This design was run with modified .lib files in place of the original ASAP7 PDK's. Gate delays, capacitances and power were changed (see the excerpt below), so these are not the results of the original ASAP7. The PDK's .lef, .gds and wire RC files are unchanged.

==> src/rtl/hmm_pkg.sv <==
// Shared constants and types for the Viterbi observation source and its integration code.
package hmm_pkg;
  localparam int OBS_W   = 2;
  localparam int STATE_W = 2;
  localparam int LEN_W   = 3;
  localparam int MAX_LEN = 7;

  typedef enum logic [2:0] {
    S_IDLE,
    S_START,
    S_GAP_W,
    S_SEND,
    S_WAIT_DONE
  } src_state_t;

  typedef logic [MAX_LEN*STATE_W-1:0] path_t;
endpackage

==> src/rtl/obs_seq_buf.sv <==
// Observation sequence register file: append-only write pointer (count), indexed read, bulk clear.
module obs_seq_buf #(
  parameter int MAX_LEN = 7,
  parameter int LEN_W   = 3,
  parameter int OBS_W   = 2
) (
  input  logic             clk,
  input  logic             rst,
  input  logic             i_wr_en,
  input  logic [OBS_W-1:0] i_wr_data,
  input  logic             i_clr,
  input  logic [LEN_W-1:0] i_rd_addr,
  output logic [OBS_W-1:0] o_rd_data,
  output logic [LEN_W-1:0] o_count,
  output logic             o_full
);
  logic [OBS_W-1:0] r_mem [MAX_LEN];
  logic [LEN_W-1:0] r_count;
  logic             w_wr;

  assign o_full  = (r_count == LEN_W'(MAX_LEN));
  assign o_count = r_count;
  assign w_wr    = i_wr_en && !o_full;

  always_ff @(posedge clk) begin
    if (rst) begin
      r_count <= '0;
    end else if (i_clr) begin
      r_count <= '0;
    end else if (w_wr) begin
      r_count <= r_count + LEN_W'(1);
    end
  end

  // Contents are intentionally not reset; only count qualifies them.
  always_ff @(posedge clk) begin
    if (w_wr) begin
      r_mem[r_count] <= i_wr_data;
    end
  end

  assign o_rd_data = (i_rd_addr < LEN_W'(MAX_LEN)) ? r_mem[i_rd_addr] : '0;
endmodule

==> src/rtl/hmm_obs_source.sv <==
// Drives the Viterbi decoder start/obs_valid protocol from a host-filled buffer and captures the path.
module hmm_obs_source #(
  parameter int MAX_LEN = hmm_pkg::MAX_LEN,
  parameter int LEN_W   = hmm_pkg::LEN_W,
  parameter int OBS_W   = hmm_pkg::OBS_W,
  parameter int STATE_W = hmm_pkg::STATE_W,
  parameter int GAP     = 1,
  parameter int TIMEOUT = 255
) (
  input  logic                       clk,
  input  logic                       rst,
  input  logic                       wr_en,
  input  logic [OBS_W-1:0]           wr_obs,
  input  logic                       go,
  output logic                       start,
  output logic [LEN_W-1:0]           length,
  output logic [OBS_W-1:0]           obs_in,
  output logic                       obs_valid,
  input  logic                       done,
  input  logic [MAX_LEN*STATE_W-1:0] path,
  output logic [MAX_LEN*STATE_W-1:0] path_out,
  output logic                       result_valid,
  output logic                       err,
  output logic                       busy,
  output logic [LEN_W-1:0]           count,
  output logic                       wr_full
);
  import hmm_pkg::*;

  localparam int GW = (GAP > 1) ? $clog2(GAP) : 1;
  localparam int TW = (TIMEOUT > 0) ? $clog2(TIMEOUT + 1) : 1;
  localparam logic [GW-1:0] GAP_LAST = (GAP > 0) ? GW'(GAP - 1) : '0;
  localparam logic [TW-1:0] TO_LAST  = TW'(TIMEOUT);

  src_state_t                 r_state, w_next;
  logic [LEN_W-1:0]           r_k, r_length, w_rd_addr;
  logic [OBS_W-1:0]           r_obs_in, w_rd_data;
  logic [GW-1:0]              r_gap;
  logic [TW-1:0]              r_wait;
  logic [MAX_LEN*STATE_W-1:0] r_path_out;
  logic                       r_result_valid, r_err;
  logic                       w_wr_ok, w_done_hit, w_timeout, w_clr;

  assign w_wr_ok    = (r_state == S_IDLE) && wr_en && !go;
  assign w_done_hit = (r_state == S_WAIT_DONE) && done;
  assign w_timeout  = (r_state == S_WAIT_DONE) && !done && (r_wait == TO_LAST);
  assign w_clr      = w_done_hit || w_timeout;
  // r_k always names the next observation to send; IDLE pre-reads entry 0 for START.
  assign w_rd_addr  = (r_state == S_IDLE) ? '0 : r_k;

  obs_seq_buf #(
    .MAX_LEN (MAX_LEN),
    .LEN_W   (LEN_W),
    .OBS_W   (OBS_W)
  ) u_buf (
    .clk       (clk),
    .rst       (rst),
    .i_wr_en   (w_wr_ok),
    .i_wr_data (wr_obs),
    .i_clr     (w_clr),
    .i_rd_addr (w_rd_addr),
    .o_rd_data (w_rd_data),
    .o_count   (count),
    .o_full    (wr_full)
  );

  always_ff @(posedge clk) begin
    if (rst) r_state <= S_IDLE;
    else     r_state <= w_next;
  end

  always_comb begin
    w_next = r_state;
    case (r_state)
      S_IDLE:      if (go && (count != '0)) w_next = S_START;
      S_START: begin
        if (r_length == LEN_W'(1)) w_next = S_WAIT_DONE;
        else if (GAP == 0)         w_next = S_SEND;
        else                       w_next = S_GAP_W;
      end
      S_GAP_W:     if (r_gap == GAP_LAST) w_next = S_SEND;
      S_SEND: begin
        if (r_k == r_length) w_next = S_WAIT_DONE;
        else if (GAP == 0)   w_next = S_SEND;
        else                 w_next = S_GAP_W;
      end
      S_WAIT_DONE: if (done || (r_wait == TO_LAST)) w_next = S_IDLE;
      default:     w_next = S_IDLE;
    endcase
  end

  always_comb begin
    start     = (r_state == S_START);
    obs_valid = (r_state == S_SEND);
    busy      = (r_state != S_IDLE);
  end

  always_ff @(posedge clk) begin
    if (rst) begin
      r_k            <= '0;
      r_length       <= '0;
      r_obs_in       <= '0;
      r_gap          <= '0;
      r_wait         <= '0;
      r_path_out     <= '0;
      r_result_valid <= 1'b0;
      r_err          <= 1'b0;
    end else begin
      r_result_valid <= 1'b0;
      r_err          <= 1'b0;
      if ((r_state == S_IDLE) && go) begin
        if (count == '0) begin
          r_err <= 1'b1;
        end else begin
          r_length <= count;
          r_k      <= LEN_W'(1);
          r_obs_in <= w_rd_data;
        end
      end
      if (w_next == S_SEND) begin
        r_obs_in <= w_rd_data;
        r_k      <= r_k + LEN_W'(1);
      end
      r_gap  <= (r_state == S_GAP_W) ? r_gap + GW'(1) : '0;
      r_wait <= (r_state == S_WAIT_DONE) ? r_wait + TW'(1) : '0;
      if (w_done_hit) begin
        r_path_out     <= path;
        r_result_valid <= 1'b1;
      end
      if (w_timeout) r_err <= 1'b1;
    end
  end

  assign length       = r_length;
  assign obs_in       = r_obs_in;
  assign path_out     = r_path_out;
  assign result_valid = r_result_valid;
  assign err          = r_err;
endmodule

==> config.mk <==
export PLATFORM = asap7
export DESIGN_NAME = hmm_obs_source
export DESIGN_NICKNAME = d
export VERILOG_FILES = /design/src/rtl/hmm_pkg.sv /design/src/rtl/obs_seq_buf.sv /design/src/rtl/hmm_obs_source.sv
export SDC_FILE = /design/constraint.sdc
export NUM_CORES = 1
export LEC_CHECK = 0
export ABC_CLOCK_PERIOD_IN_PS = 840
export BUFFER_PORTS_ARGS = -buffer_cell BUFx4_ASAP7_75t_R
export CAP_MARGIN = 25
export CORE_MARGIN = 1
export CORE_UTILIZATION = 50
export CORNER = WC
export CTS_CLUSTER_DIAMETER = 8
export DETAILED_ROUTE_END_ITERATION = 10
export PLACE_DENSITY = 0.76
export RECOVER_POWER = 25
export SLEW_MARGIN = 20
export SYNTH_ARGS = -nofsm -noshare
export SYNTH_HDL_FRONTEND = slang
export SYNTH_HIERARCHICAL = 1
export SYNTH_MINIMUM_KEEP_SIZE = 0
export SYNTH_SLANG_ARGS = --single-unit
export WC_NLDM_LIB_FILES = /design/modified/asap7sc7p5t_AO_RVT_SS_nldm_211120.lib /design/modified/asap7sc7p5t_INVBUF_RVT_SS_nldm_220122.lib /design/modified/asap7sc7p5t_OA_RVT_SS_nldm_211120.lib /design/modified/asap7sc7p5t_SIMPLE_RVT_SS_nldm_211120.lib /design/modified/asap7sc7p5t_SEQ_RVT_SS_nldm_220123.lib
==> constraint.sdc <==
# times in ps, capacitances in fF
create_clock -name clk -period 840 [get_ports clk]
set_input_delay 84 -clock clk [delete_from_list [all_inputs] [get_ports clk]]
set_output_delay 84 -clock clk [all_outputs]
set_load 10 [all_outputs]
==> asap7_excerpts/config.mk <==
# Excerpt of asap7/config.mk
# A value set with ?= is a default, which the design's own settings replace.
export DONT_USE_CELLS          = *x1p*_ASAP7* *xp*_ASAP7*
export DONT_USE_CELLS          += SDF* ICG*
export PLACE_DENSITY ?= 0.60
export MIN_ROUTING_LAYER       ?= M2
export MIN_CLK_ROUTING_LAYER   ?= M4
export MAX_ROUTING_LAYER       ?= M7
==> asap7_excerpts/tech.lef <==
# Excerpt of asap7/lef/asap7_tech_1x_201209.lef
LAYER M2
  TYPE ROUTING ;
  DIRECTION HORIZONTAL ;
  WIDTH 0.018 ;
  PITCH 0.045 0.036 ;
END M2
LAYER M3
  TYPE ROUTING ;
  DIRECTION VERTICAL ;
  PITCH 0.036 ;
  WIDTH 0.018 ;
END M3
LAYER M4
  TYPE ROUTING ;
  DIRECTION HORIZONTAL ;
  PITCH 0.048 ;
  WIDTH 0.024 ;
END M4
LAYER M5
  TYPE ROUTING ;
  DIRECTION VERTICAL ;
  PITCH 0.048 ;
  WIDTH 0.024 ;
END M5
LAYER M6
  TYPE ROUTING ;
  DIRECTION HORIZONTAL ;
  PITCH 0.064 ;
  WIDTH 0.032 ;
END M6
LAYER M7
  TYPE ROUTING ;
  DIRECTION VERTICAL ;
  PITCH 0.064 ;
  WIDTH 0.032 ;
  TYPE ROUTING ;
  DIRECTION VERTICAL ;
END M7
# Excerpt of asap7/lef/asap7sc7p5t_28_R_1x_220121a.lef
SITE asap7sc7p5t
  CLASS CORE ;
  SIZE 0.054 BY 0.270 ;
END asap7sc7p5t
==> asap7_excerpts/setRC.tcl <==
# Excerpt of asap7/setRC.tcl
# kohm/um and fF/um, for estimates until the routed wires are extracted.
set_layer_rc -layer M2 -resistance 4.62311E-02 -capacitance 1.84542E-01
set_layer_rc -layer M3 -resistance 3.63251E-02 -capacitance 1.53955E-01
set_layer_rc -layer M4 -resistance 2.03083E-02 -capacitance 1.89434E-01
set_layer_rc -layer M5 -resistance 1.93005E-02 -capacitance 1.71593E-01
set_layer_rc -layer M6 -resistance 1.18619E-02 -capacitance 1.76146E-01
set_layer_rc -layer M7 -resistance 1.25311E-02 -capacitance 1.47030E-01
set_wire_rc -signal -resistance 3.23151E-02 -capacitance 1.73323E-01
set_wire_rc -clock -resistance 5.13971E-02 -capacitance 1.44549E-01
==> asap7_excerpts/modified/cells.lib <==
/* modified .lib (not the original values) */
/* Excerpt of the modified library that the flow read. It holds, for a selection of cell families,
   the type with the most total area after synthesis of run 1. It also covers part of the worst
   setup path after synthesis of run 1. Delay tables are given for some arcs of that path, cut to
   the rows and columns near its slews and loads. Of an arc's conditions, only those that set its
   delay on the path are kept. Further tables are examples, with their first few index points only.
   Units and nominal conditions, the same in each file, are given once. Other cells, attributes and
   tables are omitted. */
/* /design/modified/asap7sc7p5t_AO_RVT_SS_nldm_211120.lib (modified) */
library (asap7sc7p5t_AO_RVT_SS_nldm_211120) {
  delay_model : table_lookup;
  capacitive_load_unit (1,ff);
  leakage_power_unit : "1pW";
  time_unit : "1ps";
  voltage_unit : "1V";
  input_threshold_pct_fall : 50;
  input_threshold_pct_rise : 50;
  nom_voltage : 0.63;
  output_threshold_pct_fall : 50;
  output_threshold_pct_rise : 50;
  slew_lower_threshold_pct_fall : 10;
  slew_lower_threshold_pct_rise : 10;
  slew_upper_threshold_pct_fall : 90;
  slew_upper_threshold_pct_rise : 90;
  lu_table_template (delay_template_7x7_x1) {
    variable_1 : input_net_transition;
    variable_2 : total_output_net_capacitance;
  }
  cell (AO21x1_ASAP7_75t_R) {
    area : 0.08748;
    leakage_power () {
      value : 973.298;
    }
    pin (Y) {
      direction : output;
      function : "(A1 * A2) + (B)";
      max_capacitance : 46.08;
      timing () {
        related_pin : "B";
        timing_sense : positive_unate;
        timing_type : combinational;
        when : "(!A1 * A2)";
        cell_fall (delay_template_7x7_x1) {
          index_1 ("10, 20, 40, 80");
          index_2 ("0.72, 1.44");
          values ( \
            "37.44, 42.7548", \
            "40.1358, 45.4639", \
            "45.5485, 50.8793", \
            "53.3602, 59.0775" \
          );
        }
      }
    }
    pin (A1) {
      direction : input;
      capacitance : 0.365299;
      rise_capacitance : 0.365299;
      fall_capacitance : 0.360013;
    }
    pin (A2) {
      direction : input;
      capacitance : 0.375059;
      rise_capacitance : 0.37489;
      fall_capacitance : 0.375059;
    }
    pin (B) {
      direction : input;
      capacitance : 0.37569;
      rise_capacitance : 0.372992;
      fall_capacitance : 0.37569;
    }
  }
}
/* /design/modified/asap7sc7p5t_INVBUF_RVT_SS_nldm_220122.lib (modified) */
library (asap7sc7p5t_INVBUF_RVT_SS_nldm_211120) {
  lu_table_template (delay_template_7x7_x1) {
    variable_1 : input_net_transition;
    variable_2 : total_output_net_capacitance;
  }
  cell (BUFx2_ASAP7_75t_R) {
    area : 0.0729;
    leakage_power () {
      value : 1225.84;
    }
    pin (Y) {
      direction : output;
      function : "A";
      max_capacitance : 92.16;
      timing () {
        related_pin : "A";
        timing_sense : positive_unate;
        timing_type : combinational;
        cell_rise (delay_template_7x7_x1) {
          index_1 ("5, 10");
          index_2 ("1.44, 2.88");
          values ( \
            "21.4782, 26.1402", \
            "23.1477, 27.8305" \
          );
        }
      }
    }
    pin (A) {
      direction : input;
      capacitance : 0.55715;
      rise_capacitance : 0.55715;
      fall_capacitance : 0.557013;
    }
  }
  cell (INVx1_ASAP7_75t_R) {
    area : 0.04374;
    leakage_power () {
      value : 459.653;
    }
    pin (Y) {
      direction : output;
      function : "!A";
      max_capacitance : 46.08;
      timing () {
        related_pin : "A";
        timing_sense : negative_unate;
        timing_type : combinational;
        cell_rise (delay_template_7x7_x1) {
          index_1 ("5, 10, 20");
          index_2 ("0.72, 1.44, 2.88");
          values ( \
            "10.9296, 16.0856, 26.2666", \
            "12.8761, 18.0676, 28.2602", \
            "16.731, 22.0317, 32.2472" \
          );
        }
      }
    }
    pin (A) {
      direction : input;
      capacitance : 0.457225;
      rise_capacitance : 0.457225;
      fall_capacitance : 0.456708;
    }
  }
}
/* /design/modified/asap7sc7p5t_OA_RVT_SS_nldm_211120.lib (modified) */
library (asap7sc7p5t_OA_RVT_SS_nldm_211120) {
  lu_table_template (delay_template_7x7_x1) {
    variable_1 : input_net_transition;
    variable_2 : total_output_net_capacitance;
  }
  power_lut_template (power_template_7x7_x1) {
    variable_1 : input_transition_time;
    variable_2 : total_output_net_capacitance;
  }
  cell (OA211x2_ASAP7_75t_R) {
    area : 0.11664;
    leakage_power () {
      value : 1481.52;
    }
    pin (Y) {
      direction : output;
      function : "(A1 * B * C) + (A2 * B * C)";
      max_capacitance : 92.16;
      timing () {
        related_pin : "A2";
        timing_sense : positive_unate;
        timing_type : combinational;
        cell_fall (delay_template_7x7_x1) {
          index_1 ("5, 10, 20");
          index_2 ("1.44, 2.88, 5.76");
          values ( \
            "79.3256, 89.3031, 105.15", \
            "81.5106, 91.4792, 107.248", \
            "85.4981, 95.443, 111.284" \
          );
        }
      }
      internal_power () {
        related_pin : "C";
        when : "(!A1 * A2 * B)";
        rise_power (power_template_7x7_x1) {
          index_1 ("5, 10");
          index_2 ("1.44, 2.88, 5.76");
          values ( \
            "0.0865224, 0.0887898, 0.0920136", \
            "0.0861156, 0.0883896, 0.0916434" \
          );
        }
      }
    }
    pin (A1) {
      direction : input;
      capacitance : 0.49777;
      rise_capacitance : 0.495059;
      fall_capacitance : 0.49777;
    }
    pin (A2) {
      direction : input;
      capacitance : 0.529543;
      rise_capacitance : 0.529543;
      fall_capacitance : 0.529048;
    }
    pin (B) {
      direction : input;
      capacitance : 0.401436;
      rise_capacitance : 0.401436;
      fall_capacitance : 0.395929;
    }
    pin (C) {
      direction : input;
      capacitance : 0.412672;
      rise_capacitance : 0.412672;
      fall_capacitance : 0.405096;
    }
  }
}
/* /design/modified/asap7sc7p5t_SIMPLE_RVT_SS_nldm_211120.lib (modified) */
library (asap7sc7p5t_SIMPLE_RVT_SS_nldm_211120) {
  lu_table_template (delay_template_7x7_x1) {
    variable_1 : input_net_transition;
    variable_2 : total_output_net_capacitance;
  }
  power_lut_template (power_template_7x7_x1) {
    variable_1 : input_transition_time;
    variable_2 : total_output_net_capacitance;
  }
  cell (AND3x1_ASAP7_75t_R) {
    area : 0.08748;
    leakage_power () {
      value : 980.07;
    }
    pin (Y) {
      direction : output;
      function : "(A * B * C)";
      max_capacitance : 46.08;
    }
    pin (A) {
      direction : input;
      capacitance : 0.526721;
      rise_capacitance : 0.525164;
      fall_capacitance : 0.526721;
    }
    pin (B) {
      direction : input;
      capacitance : 0.490688;
      rise_capacitance : 0.490688;
      fall_capacitance : 0.481905;
    }
    pin (C) {
      direction : input;
      capacitance : 0.489929;
      rise_capacitance : 0.489929;
      fall_capacitance : 0.479449;
    }
  }
  cell (AND3x4_ASAP7_75t_R) {
    area : 0.20412;
    pin (Y) {
      direction : output;
      function : "(A * B * C)";
      max_capacitance : 184.32;
      timing () {
        related_pin : "B";
        timing_sense : positive_unate;
        timing_type : combinational;
        cell_rise (delay_template_7x7_x1) {
          index_1 ("40, 80, 160, 320");
          index_2 ("2.88, 5.76");
          values ( \
            "76.5507, 86.8757", \
            "90.3943, 100.966", \
            "109.792, 120.673", \
            "134.895, 146.675" \
          );
        }
      }
    }
    pin (A) {
      direction : input;
      capacitance : 0.892465;
      rise_capacitance : 0.892018;
      fall_capacitance : 0.892465;
    }
    pin (B) {
      direction : input;
      capacitance : 0.852134;
      rise_capacitance : 0.852134;
      fall_capacitance : 0.820556;
    }
    pin (C) {
      direction : input;
      capacitance : 0.882721;
      rise_capacitance : 0.882721;
      fall_capacitance : 0.849161;
    }
  }
  cell (NAND2x1_ASAP7_75t_R) {
    area : 0.08748;
    leakage_power () {
      value : 693.532;
    }
    pin (Y) {
      direction : output;
      function : "(!A) + (!B)";
      max_capacitance : 46.08;
      timing () {
        related_pin : "A";
        timing_sense : negative_unate;
        timing_type : combinational;
        cell_rise (delay_template_7x7_x1) {
          index_1 ("5, 10");
          index_2 ("0.72, 1.44, 2.88");
          values ( \
            "14.4924, 19.0877, 28.0847", \
            "16.0842, 20.719, 29.7534" \
          );
        }
      }
      internal_power () {
        related_pin : "B";
        rise_power (power_template_7x7_x1) {
          index_1 ("5, 10");
          index_2 ("0.72, 1.44, 2.88");
          values ( \
            "0.148641, 0.15329, 0.156672", \
            "0.142536, 0.148357, 0.152389" \
          );
        }
      }
    }
    pin (A) {
      direction : input;
      capacitance : 0.832409;
      rise_capacitance : 0.832409;
      fall_capacitance : 0.803178;
    }
    pin (B) {
      direction : input;
      capacitance : 0.832;
      rise_capacitance : 0.831917;
      fall_capacitance : 0.832;
    }
  }
  cell (NOR2x1_ASAP7_75t_R) {
    area : 0.08748;
    leakage_power () {
      value : 906.195;
    }
    pin (Y) {
      direction : output;
      function : "(!A * !B)";
      max_capacitance : 46.08;
      timing () {
        related_pin : "B";
        timing_sense : negative_unate;
        timing_type : combinational;
        cell_fall (delay_template_7x7_x1) {
          index_1 ("40, 80");
          index_2 ("2.88, 5.76");
          values ( \
            "54.2875, 76.8734", \
            "74.1997, 101.441" \
          );
        }
      }
    }
    pin (A) {
      direction : input;
      capacitance : 0.864989;
      rise_capacitance : 0.840045;
      fall_capacitance : 0.864989;
    }
    pin (B) {
      direction : input;
      capacitance : 0.879202;
      rise_capacitance : 0.879202;
      fall_capacitance : 0.877617;
    }
  }
  cell (OR3x1_ASAP7_75t_R) {
    area : 0.08748;
    leakage_power () {
      value : 528.766;
    }
    pin (Y) {
      direction : output;
      function : "(A) + (B) + (C)";
      max_capacitance : 46.08;
      timing () {
        related_pin : "A";
        timing_sense : positive_unate;
        timing_type : combinational;
        cell_rise (delay_template_7x7_x1) {
          index_1 ("5, 10");
          index_2 ("0.72, 1.44, 2.88");
          values ( \
            "18.6733, 23.4039, 32.4687", \
            "20.3661, 25.12, 34.2275" \
          );
        }
      }
    }
    pin (A) {
      direction : input;
      capacitance : 0.455819;
      rise_capacitance : 0.455819;
      fall_capacitance : 0.455204;
    }
    pin (B) {
      direction : input;
      capacitance : 0.424049;
      rise_capacitance : 0.418576;
      fall_capacitance : 0.424049;
    }
    pin (C) {
      direction : input;
      capacitance : 0.424482;
      rise_capacitance : 0.417067;
      fall_capacitance : 0.424482;
    }
  }
  cell (XOR2x2_ASAP7_75t_R) {
    area : 0.16038;
    leakage_power () {
      value : 1909.09;
    }
    pin (Y) {
      direction : output;
      function : "(A * !B) + (!A * B)";
      max_capacitance : 92.16;
      timing () {
        related_pin : "A";
        timing_sense : positive_unate;
        timing_type : combinational;
        when : "!B";
        cell_rise (delay_template_7x7_x1) {
          index_1 ("5, 10, 20");
          index_2 ("1.44, 2.88, 5.76");
          values ( \
            "34.0164, 40.3038, 51.137", \
            "35.5164, 41.7903, 52.6158", \
            "38.1002, 44.3739, 55.182" \
          );
        }
      }
    }
    pin (A) {
      direction : input;
      capacitance : 0.635441;
      rise_capacitance : 0.58763;
      fall_capacitance : 0.635441;
    }
    pin (B) {
      direction : input;
      capacitance : 0.675867;
      rise_capacitance : 0.675867;
      fall_capacitance : 0.669864;
    }
  }
}
/* /design/modified/asap7sc7p5t_SEQ_RVT_SS_nldm_220123.lib (modified) */
library (asap7sc7p5t_SEQ_RVT_SS_nldm_220123) {
  lu_table_template (delay_template_7x7) {
    variable_1 : input_net_transition;
    variable_2 : total_output_net_capacitance;
  }
  power_lut_template (passive_power_template_7x1) {
    variable_1 : input_transition_time;
  }
  cell (DFFHQNx1_ASAP7_75t_R) {
    area : 0.2916;
    leakage_power () {
      value : 2235.25;
    }
    pin (QN) {
      direction : output;
      function : "IQN";
      max_capacitance : 46.08;
      timing () {
        related_pin : "CLK";
        timing_sense : non_unate;
        timing_type : rising_edge;
        cell_rise (delay_template_7x7) {
          index_1 ("5, 10, 20");
          index_2 ("2.88, 5.76");
          values ( \
            "142.475, 176.253", \
            "145.367, 179.139", \
            "151.24, 185.026" \
          );
        }
      }
    }
    pin (CLK) {
      direction : input;
      capacitance : 0.352844;
      rise_capacitance : 0.352788;
      fall_capacitance : 0.352844;
      internal_power () {
        when : "(!D * !QN)";
        fall_power (passive_power_template_7x1) {
          index_1 ("5, 10");
          values ( \
            "0.379094, 0.377327" \
          );
        }
      }
    }
    pin (D) {
      direction : input;
      capacitance : 0.414534;
      rise_capacitance : 0.414534;
      fall_capacitance : 0.409739;
    }
    ff (IQN,IQNN) {
      clocked_on : "CLK";
      next_state : "!D";
    }
  }
}
Results with the modified .lib:
* Cells and area after synthesis of run 1, for the excerpt's cell types
** Cells by type
- DFFHQNx1 :: number 53, area 15.455 um2
- NAND2x1 :: number 30, area 2.624 um2
- OA211x2 :: number 21, area 2.449 um2
- AO21x1 :: number 21, area 1.837 um2
- NOR2x1 :: number 19, area 1.662 um2
- INVx1 :: number 33, area 1.443 um2
- AND3x1 :: number 15, area 1.312 um2
- BUFx2 :: number 13, area 0.948 um2
- OR3x1 :: number 9, area 0.787 um2
- XOR2x2 :: number 4, area 0.642 um2
- AND3x4 :: number 1, area 0.204 um2
- types not in the excerpt (18) :: number 62, area 6.707 um2
- total :: number 281, area 36.071 um2

* Worst setup path after synthesis of run 1, arc by arc
OpenSTA, ideal clock, no wires.
** Launch
- Path kind :: register -> register
- Launch clock arrival :: 0.0 ps
** Arc by arc
- DFFHQNx1 :: pins CLK->QN, transitions rise->rise, slew at the input 0.0 ps, fanout 9, output load 4.55 fF, cell delay 159.2 ps
- AND3x4 :: pins B->Y, transitions rise->rise, slew at the input 129.7 ps, fanout 5, output load 5.26 fF, cell delay 111.3 ps
- NOR2x1 :: pins B->Y, transitions rise->fall, slew at the input 52.8 ps, fanout 9, output load 4.13 fF, cell delay 71.1 ps
- AND2x2 :: pins B->Y, transitions fall->fall, slew at the input 106.6 ps, fanout 1, output load 0.38 fF, cell delay 84.2 ps
- AO21x1 :: pins B->Y, transitions fall->fall, slew at the input 22.8 ps, fanout 1, output load 0.53 fF, cell delay 39.5 ps
- OA211x2 :: pins A2->Y, transitions fall->fall, slew at the input 16.9 ps, fanout 1, output load 0.64 fF, cell delay 78.7 ps
- AOI211x1 :: pins C->Y, transitions fall->rise, slew at the input 33.9 ps, fanout 1, output load 0.50 fF, cell delay 26.6 ps
- OA211x2 :: pins A1->Y, transitions rise->rise, slew at the input 37.2 ps, fanout 1, output load 0.41 fF, cell delay 70.2 ps
** At the end point
- Arrival time :: 640.9 ps
- Data required time :: 792.1 ps
- Slack :: 151.2 ps

Results with the modified .lib:
==> results of run 1 <==
==> registers in the layout (all words and copies together) (netlist names) <==
| register | count |
|---|---|
| r_state | 3 |
| obs_in | 2 |
| err | 1 |
| result_valid | 1 |
| r_gap | 1 |
| length | 3 |
| path_out | 14 |
| u_buf/r_mem | 14 |
| u_buf/o_count | 3 |
| r_k | 3 |
| r_wait | 8 |
==> worst min path at each step <==
stage	from	end	slack [ps]	cells after the start
after floorplan	rst	r_state[0]	76	1
after global placement	rst	length[1]	121	2
after detailed placement	rst	length[1]	120	2
after CTS	rst	length[1]	23	2
after global routing	rst	length[0]	19	2
final	rst	length[0]	25	2
==> area by class of cell <==
type	instances	area (um^2)	share of cell area
multi-input cells	172	17.18	0.4139
flip-flops and latches	53	15.45	0.3725
repair buffers	52	4.636	0.1117
inverters	37	1.852	0.04462
well taps	62	1.808	0.04357
clock buffers	6	0.4520	0.01089
clock inverters	2	0.1166	0.002811
==> critical path: cells and delay by family (launching register included) <==
kind            cells  cell delay, ps
simple gates        2             213
flops               1             185
buf+inv             1              64
compound gates      4             230
==> logic make-up (layout without fill, tap and decap cells) <==
group | count (synthesis) | in the layout | share of synthesized area
AND/OR/NAND/NOR | 109 | 109 | 0.2829
AO/OA/AOI/OAI | 59 | 59 | 0.1754
buffers and inverters | 56 | 97 | 0.09539
flip-flops | 53 | 53 | 0.4285
XOR/XNOR | 4 | 4 | 0.01778
==> metrics by stage <==
| stage | cells | total power [uW] |
|---|---|---|
| floorplan | 281 | 80.35 |
| global placement | 374 | 82.57 |
| detailed placement | 374 | 82.75 |
| CTS | 382 | 103.5 |
| global route | 384 | 106.1 |
| finish | 384 | 102.6 |
==> power groups by stage <==
| stage | sequential, uW | clock (uW) | combinational (uW) |
|---|---|---|---|
| after floorplan | 59.6 | 0 | 20.7 |
| after global placement | 60.0 | 0 | 22.5 |
| after detailed placement | 60.0 | 0 | 22.7 |
| after CTS | 57.8 | 22.8 | 22.9 |
| after global routing | 58.2 | 24.3 | 23.7 |
| final | 57.9 | 22.2 | 22.5 |
==> cell usage in the layout, fill, tap and decap left out, drive strengths merged <==
cell type,n
OR2,3
OA33,1
OAI21,5
AOI211,2
INV,39
NOR3,1
BUF,58
OR5,2
DFFHQN,53
AND4,8
AND3,18
OAI22,1
OR4,6
OA21,8
OA211,21
NAND2,30
NOR2,20
AO21,21
AND2,12
OR3,9
XOR2,4
==> metal layers <==
metal  vias to the layer above  wire [um]  track usage
M7                           -          0            0
M6                           0          0            0
M5                           0         20      0.02333
M4                          26         43      0.02461
M3                          98        283       0.1282
M2                        1254        256       0.1656
M1                        1014          -            -
==> impl_results.md, run 1 <==
- CP Class: register to register
- CTS Sinks: 53
- Min Tclk post-route: 725.5 ps
- Biggest area contributors in the synthesized netlist: DFFHQNx1_ASAP7_75t_R (43%), NAND2x1_ASAP7_75t_R (7.3%), OA211x2_ASAP7_75t_R (6.8%)
- Required time worst endpoint: 879 ps
- Clock latency reported for the late side of the worst-skew pair: 73 ps
- Weighted congestion at the end of routability-driven global placement: 0.5493
- Synth Instances: 281
- Core region area: 70.51 um^2
- Delay contributed by the slowest stage of the critical path: 185 ps
- Maximum number of pins on one net before global-route repair: 30
- DIE AREA: 110.1 um^2
- Remaining max-slew budget at the tightest pin: 0.3962
- Routed length per instance: 1.573 um
- Hold slack: 24.66 ps
- Synthesized netlist net count: 302
- Most instantiated cells after synthesis: DFFHQNx1_ASAP7_75t_R (53), INVx1_ASAP7_75t_R (33), NAND2x1_ASAP7_75t_R (30)
- Final setup violation count: 0
- Clock tree from TritonCTS: built
- Via total after detailed routing: 2392
- Internal: 72.40 uW
- Launching point of the worst reg2reg path: r_state[0]
- Area share of the largest cell type after synthesis: 0.4285
- Overall routing resource usage: 0.06967
- Origin of the worst setup path: r_state[0]
- Via count of the first global-routing pass: 2255
- Static power due to leakage: 0.3843 uW
- Worst-case setup slack after placement: 131.4 ps
- Critical Path Sink: obs_in[0]
- Post-Syn Area: 36.07 um^2
- Number of buffers inserted by post-CTS setup repair: 0
- Critical path's most frequent cell: OA211x2_ASAP7_75t_R
- Maximum buffer depth of the clock tree: 2
- Crit path DAT: 765 ps
- Power per Cell Area: 2473 nW/um^2
- Remaining DRCs: 0
- Number of warning messages in the yosys log: 33
- Floorplan die width: 10.49 um
- CTS Buf Count: 5
- Most instantiated library cell after synthesis: DFFHQNx1_ASAP7_75t_R
- Part of the total power dissipated in sequential elements: 0.564
- Type of the worst min-delay path: input port to register
- Violation count after the first detailed-routing iteration: 32
- Switch share: 0.2909
- Post-DRT Antenna Nets: 0
- Io pins: 49
- Setup TNS: 0 ps
- Fraction of layout instances using a drive strength above 1: 0.3882
- Port Buf Inserts: 48
- Height of the die: 10.49 um
- First drt pass iteration count: 3
- Clock transition at the registers of the reported paths: 51 ps
- Capturing element type of the critical path: register
- Register bit total from synthesis: 53
- Routed wire length: 604 um
- R2R Path End: obs_in[0]
- Inserted Diodes: 0
- Clock root buffer: BUFx2_ASAP7_75t_R
- Unrepaired setup endpoints after global routing: false
- Least setup slack across all paths after layout: 114.5 ps
- First-pass GRT wire length: 1010 um
- Ordered list of cells on the worst path: AND3x4 > NOR2x1 > INVx1 > AO21x1 > OA211x2 > AOI211x1 > OA211x2
- Timing-limited maximum frequency: 1.378 GHz
- Sw Pwr: 29.85 uW
- Row count: 31
- Post-synthesis average cell area: 0.1284 um^2
- Status: completed
- DP Wirelength: 443.8 um
- Cell type contributing the most total cell area after synthesis: DFFHQNx1_ASAP7_75t_R
- Kind of start point of the critical path: register
- Final Net Count: 342
- CP max stage cell: DFFHQNx1_ASAP7_75t_R
- Via density per instance: 6.229
- Setup skew after layout: 8.185 ps
- Logic pwr share: 0.219
- Number of fill cells: 384
- Final design area excluding fillers: 41.49 um^2
- Cell Area, Placed: 41.33 um^2
- Post-route clock period utilization: 0.8637
- Starting density of the core: 0.5116
- GRT Residual Overflow: 0
- Worst vdd rail ir drop: 0.0006050 V
- Max capacitance violation total: 0
- Post-cts resize count: 0
- Final Hold Vio Count: 0
- Critical path fanouts, max: 9
- Setup slack of the worst register-to-register path: 115 ps
- Leading register cell type out of synthesis: DFFHQNx1_ASAP7_75t_R
- Area added between synthesis and finish: 15.04%
- Transition at the pin with the smallest max-transition slack: 193.2 ps
- Number of hold buffers added after CTS: 0
- CTS H-Tree Depth: 2
- Part of the total power dissipated in the clock network: 0.217
- Number of cells on the worst reg-to-reg path: 7
- Portion of the post-synthesis area used by sequential elements: 0.4285
- Post-synthesis cell type count: 29
- Final count of pins violating max slew: 0
- Synth async-reset ratio: 0
- Post-layout util: 0.5885
Power figures use the tool's default switching activity.
==> run 2: changes to the inputs <==
ABC_CLOCK_PERIOD_IN_PS = 605   (was 840)
PLACE_DENSITY = 0.78   (was 0.76)
clock period = 605 ps   (was 840 ps; I/O delays follow)
Results with the modified .lib:
==> impl_results.md, run 2 (synthesis gave the netlist of run 1 again) <==
- Status: completed
- Area added between synthesis and finish: 19.04%
- Static power due to leakage: 0.4056 uW
- Sw Pwr: 42.36 uW
- Most used cells in the layout excluding fill and tap cells: DFFHQNx1_ASAP7_75t_R (53), BUFx2_ASAP7_75t_R (43), INVx1_ASAP7_75t_R (34), NAND2x1_ASAP7_75t_R (30), BUFx4_ASAP7_75t_R (30)
- Setup slack of the worst register-to-register path: 6 ps
- DIE AREA: 110.1 um^2
- Setup skew after layout: 7.775 ps
- Clock latency reported for the late side of the worst-skew pair: 72 ps
- CTS Buf Count: 5
- CTS Sinks: 53
- Timing-limited maximum frequency: 1.671 GHz
- Post-layout util: 0.6090
- Transition at the pin with the smallest max-transition slack: 150.7 ps
- Internal: 100.5 uW
- GRT Residual Overflow: 0
- First drt pass iteration count: 4
- Maximum buffer depth of the clock tree: 2
- Io pins: 49
- Maximum number of pins on one net before global-route repair: 29
- Via count of the first global-routing pass: 2339
- Capturing element type of the critical path: register
- Post-DRT Antenna Nets: 0
- Critical path fanouts, max: 6
- Clock tree from TritonCTS: built
- Routed wire length: 611 um
- Row count: 31
- Starting density of the core: 0.5116
- Power per Cell Area: 3335 nW/um^2
- CTS H-Tree Depth: 2
- DP Wirelength: 465.9 um
- Cell Area, Placed: 42.49 um^2
- Clock root buffer: BUFx2_ASAP7_75t_R
- Part of the total power dissipated in sequential elements: 0.554
- Final design area excluding fillers: 42.94 um^2
- Final Net Count: 360
- Switch share: 0.2958
- Part of the total power dissipated in the clock network: 0.210
- Crit path DAT: 639 ps
- Via total after detailed routing: 2494
- Final Hold Vio Count: 0
- Via density per instance: 6.204
- Post-route clock period utilization: 0.9894
- Port Buf Inserts: 48
- Kind of start point of the critical path: register
- Final setup violation count: 0
- Required time worst endpoint: 645 ps
- Remaining max-slew budget at the tightest pin: 0.5291
- Remaining DRCs: 0
- Logic pwr share: 0.236
- Core region area: 70.51 um^2
- Overall routing resource usage: 0.06806
- First-pass GRT wire length: 993 um
- Floorplan die width: 10.49 um
- Height of the die: 10.49 um
- Clock transition at the registers of the reported paths: 56 ps
- Routed length per instance: 1.520 um
- Launching point of the worst reg2reg path: r_state[1]
- Worst vdd rail ir drop: 0.0009881 V
- Min Tclk post-route: 598.6 ps
- Most frequent standard cell in the layout excluding fill and tap cells: DFFHQNx1_ASAP7_75t_R
- Hold Path Origin: wr_obs[0]
- Unrepaired setup endpoints after global routing: true
- Origin of the worst setup path: r_state[1]
- Final count of pins violating max slew: 0
- Violation count after the first detailed-routing iteration: 62
- Type of the worst min-delay path: input port to register
- Max capacitance violation total: 0
- CP Class: register to register
- Weighted congestion at the end of routability-driven global placement: 0.5586
- Inserted Diodes: 0
- Fraction of layout instances using a drive strength above 1: 0.4235
==> run 2: changes by cell type in the layout (fill, tap and decap cells not counted), sizes merged <==
cell,change
BUF,+17
INV,+1
==> run 2: path summary, 6_finish.rpt <==
path	endpoint	depth (start not counted)
worst max-delay path	obs_in[1]	7
worst min-delay path	u_buf/r_mem[6][0]	2
worst max register to register	obs_in[1]	7
worst min register to register	r_wait[4]	2
==> run 2: cell type report <==
type	count	area [um^2]
fillers	371	27.57
multi-input cells	172	17.23
flip-flops and latches	53	15.45
repair buffers	70	6.007
inverters	37	1.852
well taps	62	1.808
clock buffers	5	0.3645
clock inverters	3	0.2187
==> run 2: worst max-delay path: stages (launching register included) <==
cell and delay (ps):
DFFHQNx1_ASAP7_75t_R 151, AND3x4_ASAP7_75t_R 85, NOR2x2_ASAP7_75t_R 40, AND2x2_ASAP7_75t_R 74
AO21x1_ASAP7_75t_R 39, OA211x2_ASAP7_75t_R 79, AOI211x1_ASAP7_75t_R 28, OA211x2_ASAP7_75t_R 71
==> run 2: metrics by stage <==
step	total power [uW]	hold slack, ps	TNS (ps)	cells	setup slack, ps
global placement	115.5	97.76	0	389	3.524
finish	143.2	11.67	0	402	6.443
CTS	144.5	9.733	0	401	5.210
floorplan	111.5	52.97	-294.2	281	-63.14
detailed placement	115.7	97.20	-3.865	389	-2.757
global route	148.1	4.410	-24.56	402	-15.20
==> run 2: timing repair <==
item	4_1_cts	5_1_grt
cloned	0	0
setup buffers	3	1
endpoints found under the setup margin	2	7
resized for setup	0	1
hold endpoints to repair	3	0
hold buffers	1	0
pin swaps	1	4
==> run 2: power groups by stage <==
stage          clock network [uW]  logic [uW]  registers [uW]
6_report                     30.0        33.8            79.4
3_5_place_dp                    0        33.2            82.5
5_1_grt                      32.9        35.3            79.8
2_1_floorplan                   0        28.8            82.7
4_1_cts                      30.8        34.2            79.5
3_3_place_gp                    0        32.9            82.5
==> run 2: metal layers <==
metal  global-route usage  up-vias  routed length, um
M7                      0        -                  0
M6                      0        0                  0
M5                0.02141        0                 22
M4                0.02094       27                 41
M3                 0.1356      118                295
M2                 0.1537     1299                252
M1                      -     1050                  -
==> run 3: changes to the inputs <==
CORE_UTILIZATION = 51   (was 50)
PLACE_DENSITY = 0.8   (was 0.78)
Results with the modified .lib:
==> impl_results.md, run 3 (synthesis gave the netlist of run 1 again) <==
- First drt pass iteration count: 3
- Hold slack: 9.434 ps
- M3 WL post-DR: 305 um
- Final count of pins violating max slew: 0
- GRT Residual Overflow: 0
- Final Net Count: 363
- Height of the die: 10.41 um
- Post-DRT Antenna Nets: 0
- Via count of the first global-routing pass: 2419
- Final Hold Vio Count: 0
- Worst vdd rail ir drop: 0.001910 V
- Transition at the pin with the smallest max-transition slack: 154.9 ps
- Type of the worst min-delay path: input port to register
- Routed wire length: 631 um
- Violation count after the first detailed-routing iteration: 69
- Min Tclk post-route: 604.6 ps
- Most frequent standard cell in the layout excluding fill and tap cells: DFFHQNx1_ASAP7_75t_R
- Via density per instance: 6.253
- Hold path endpoint: u_buf/r_mem[0][1]
- First-pass GRT wire length: 1051 um
- Clock root buffer: BUFx2_ASAP7_75t_R
- Weighted congestion at the end of routability-driven global placement: 0.5638
- Via total after detailed routing: 2520
- Origin of the worst setup path: r_state[1]
- Power per Cell Area: 3967 nW/um^2
- Number of cells on the worst reg-to-reg path: 7
- Routed length on M2: 260 um
- Routed wl M4: 39 um
- Status: completed
- Capturing element type of the critical path: register
- Port Buf Inserts: 48
- Number of fill cells: 351
- Launching point of the worst reg2reg path: r_state[1]
- Min-Delay Path Depth: 2
- Sequential cell area: 15.45 um^2
- Routed length per instance: 1.566 um
- Multi-input logic area: 17.23 um^2
- Setup skew after layout: 8.603 ps
- Floorplan die width: 10.41 um
- Maximum buffer depth of the clock tree: 2
- Final setup violation count: 0
- Setup slack of the worst register-to-register path: 0.4 ps
- Area added between synthesis and finish: 21.67%
- Overall routing resource usage: 0.07275
- Hold Path Origin: wr_obs[1]
- Core region area: 67.80 um^2
- Unrepaired setup endpoints after global routing: true
- Kind of start point of the critical path: register
- Clock latency reported for the late side of the worst-skew pair: 75 ps
- Most used cells in the layout excluding fill and tap cells: DFFHQNx1_ASAP7_75t_R (53), BUFx2_ASAP7_75t_R (45), INVx1_ASAP7_75t_R (33), BUFx4_ASAP7_75t_R (32), NAND2x1_ASAP7_75t_R (30)
- Max capacitance violation total: 0
- DP Wirelength: 474.2 um
- Maximum number of pins on one net before global-route repair: 29
- CTS Buf Count: 5
- R2R Path End: obs_in[0]
- Timing-limited maximum frequency: 1.654 GHz
- Remaining max-slew budget at the tightest pin: 0.5160
- CTS H-Tree Depth: 2
- Starting density of the core: 0.5320
- Post-route clock period utilization: 0.9994
- Clock transition at the registers of the reported paths: 62 ps
- CTS Sinks: 53
- DIE AREA: 108.3 um^2
- Crit path DAT: 646 ps
- Inserted Diodes: 0
- Required time worst endpoint: 647 ps
- Fraction of layout instances using a drive strength above 1: 0.4315
- Row count: 30
- Remaining DRCs: 0
- Setup TNS: 0 ps
- Io pins: 49
- Static power due to leakage: 0.4219 uW
- Critical path fanouts, max: 6
- CP Class: register to register
- Clock tree from TritonCTS: built
==> run 3: report_power, final <==
group          leakage, uW  internal, uW  switching (uW)
Combinational        0.302          16.4            17.6
Sequential           0.103          75.9            3.38
Clock               0.0169          36.6            23.8
Total                0.422           129            44.8
==> run 3: metal layers <==
metal | track usage | up-vias | part of all wire
M1 | - | 1056 | -
M2 | 0.1581 | 1315 | 0.41
M3 | 0.1491 | 117 | 0.48
M4 | 0.02143 | 32 | 0.062
M5 | 0.02498 | 0 | 0.040
M6 | 0 | 0 | 0
M7 | 0 | - | 0
==> run 3: repair_timing <==
action / 4_1_cts / 5_1_grt
setup endpoints to repair: 2 / 14
hold buffers: 1 / 0
gates resized for setup: 0 / 1
pin swaps: 1 / 3
endpoints found under the hold margin: 4 / 0
setup buffers: 2 / 3
==> run 3: final cells by class <==
type                            count  area share
Clock buffer                        7     0.02824
Clock inverter                      1    0.001993
Inverter                           37     0.04219
Multi-Input combinational cell    172      0.3927
Sequential cell                    53      0.3522
Tap cell                           60     0.03987
Timing Repair Buffer               73      0.1429
==> run 3: worst max path at each step <==
stage,end,cells after the start
after CTS,obs_in[0],7
final,obs_in[0],7
after detailed placement,obs_in[1],7
after global placement,obs_in[0],7
after floorplan,obs_in[1],7
after global routing,obs_in[0],7
==> run 3: critical path, cell delays in order, from the launching register on <==
cell and delay (ps):
DFFHQNx1_ASAP7_75t_R 156, AND3x4_ASAP7_75t_R 86, NOR2x2_ASAP7_75t_R 43, AND2x2_ASAP7_75t_R 70, AO21x1_ASAP7_75t_R 40, OA211x2_ASAP7_75t_R 79, AOI211x1_ASAP7_75t_R 27, OA211x2_ASAP7_75t_R 70
==> run 3: metrics by stage <==
step	worst slack, ps	utilization	area, um^2	total power (uW)	cells
after CTS	2.079	0.6508	44.12	174.4	400
final	0.3601	0.6473	43.89	174.1	403
after detailed placement	8.297	0.6280	42.57	116.0	389
after floorplan	-63.14	-	36.13	111.5	281
after global routing	-14.71	0.6473	43.89	178.7	403
after global placement	17.11	0.6280	42.57	115.7	389
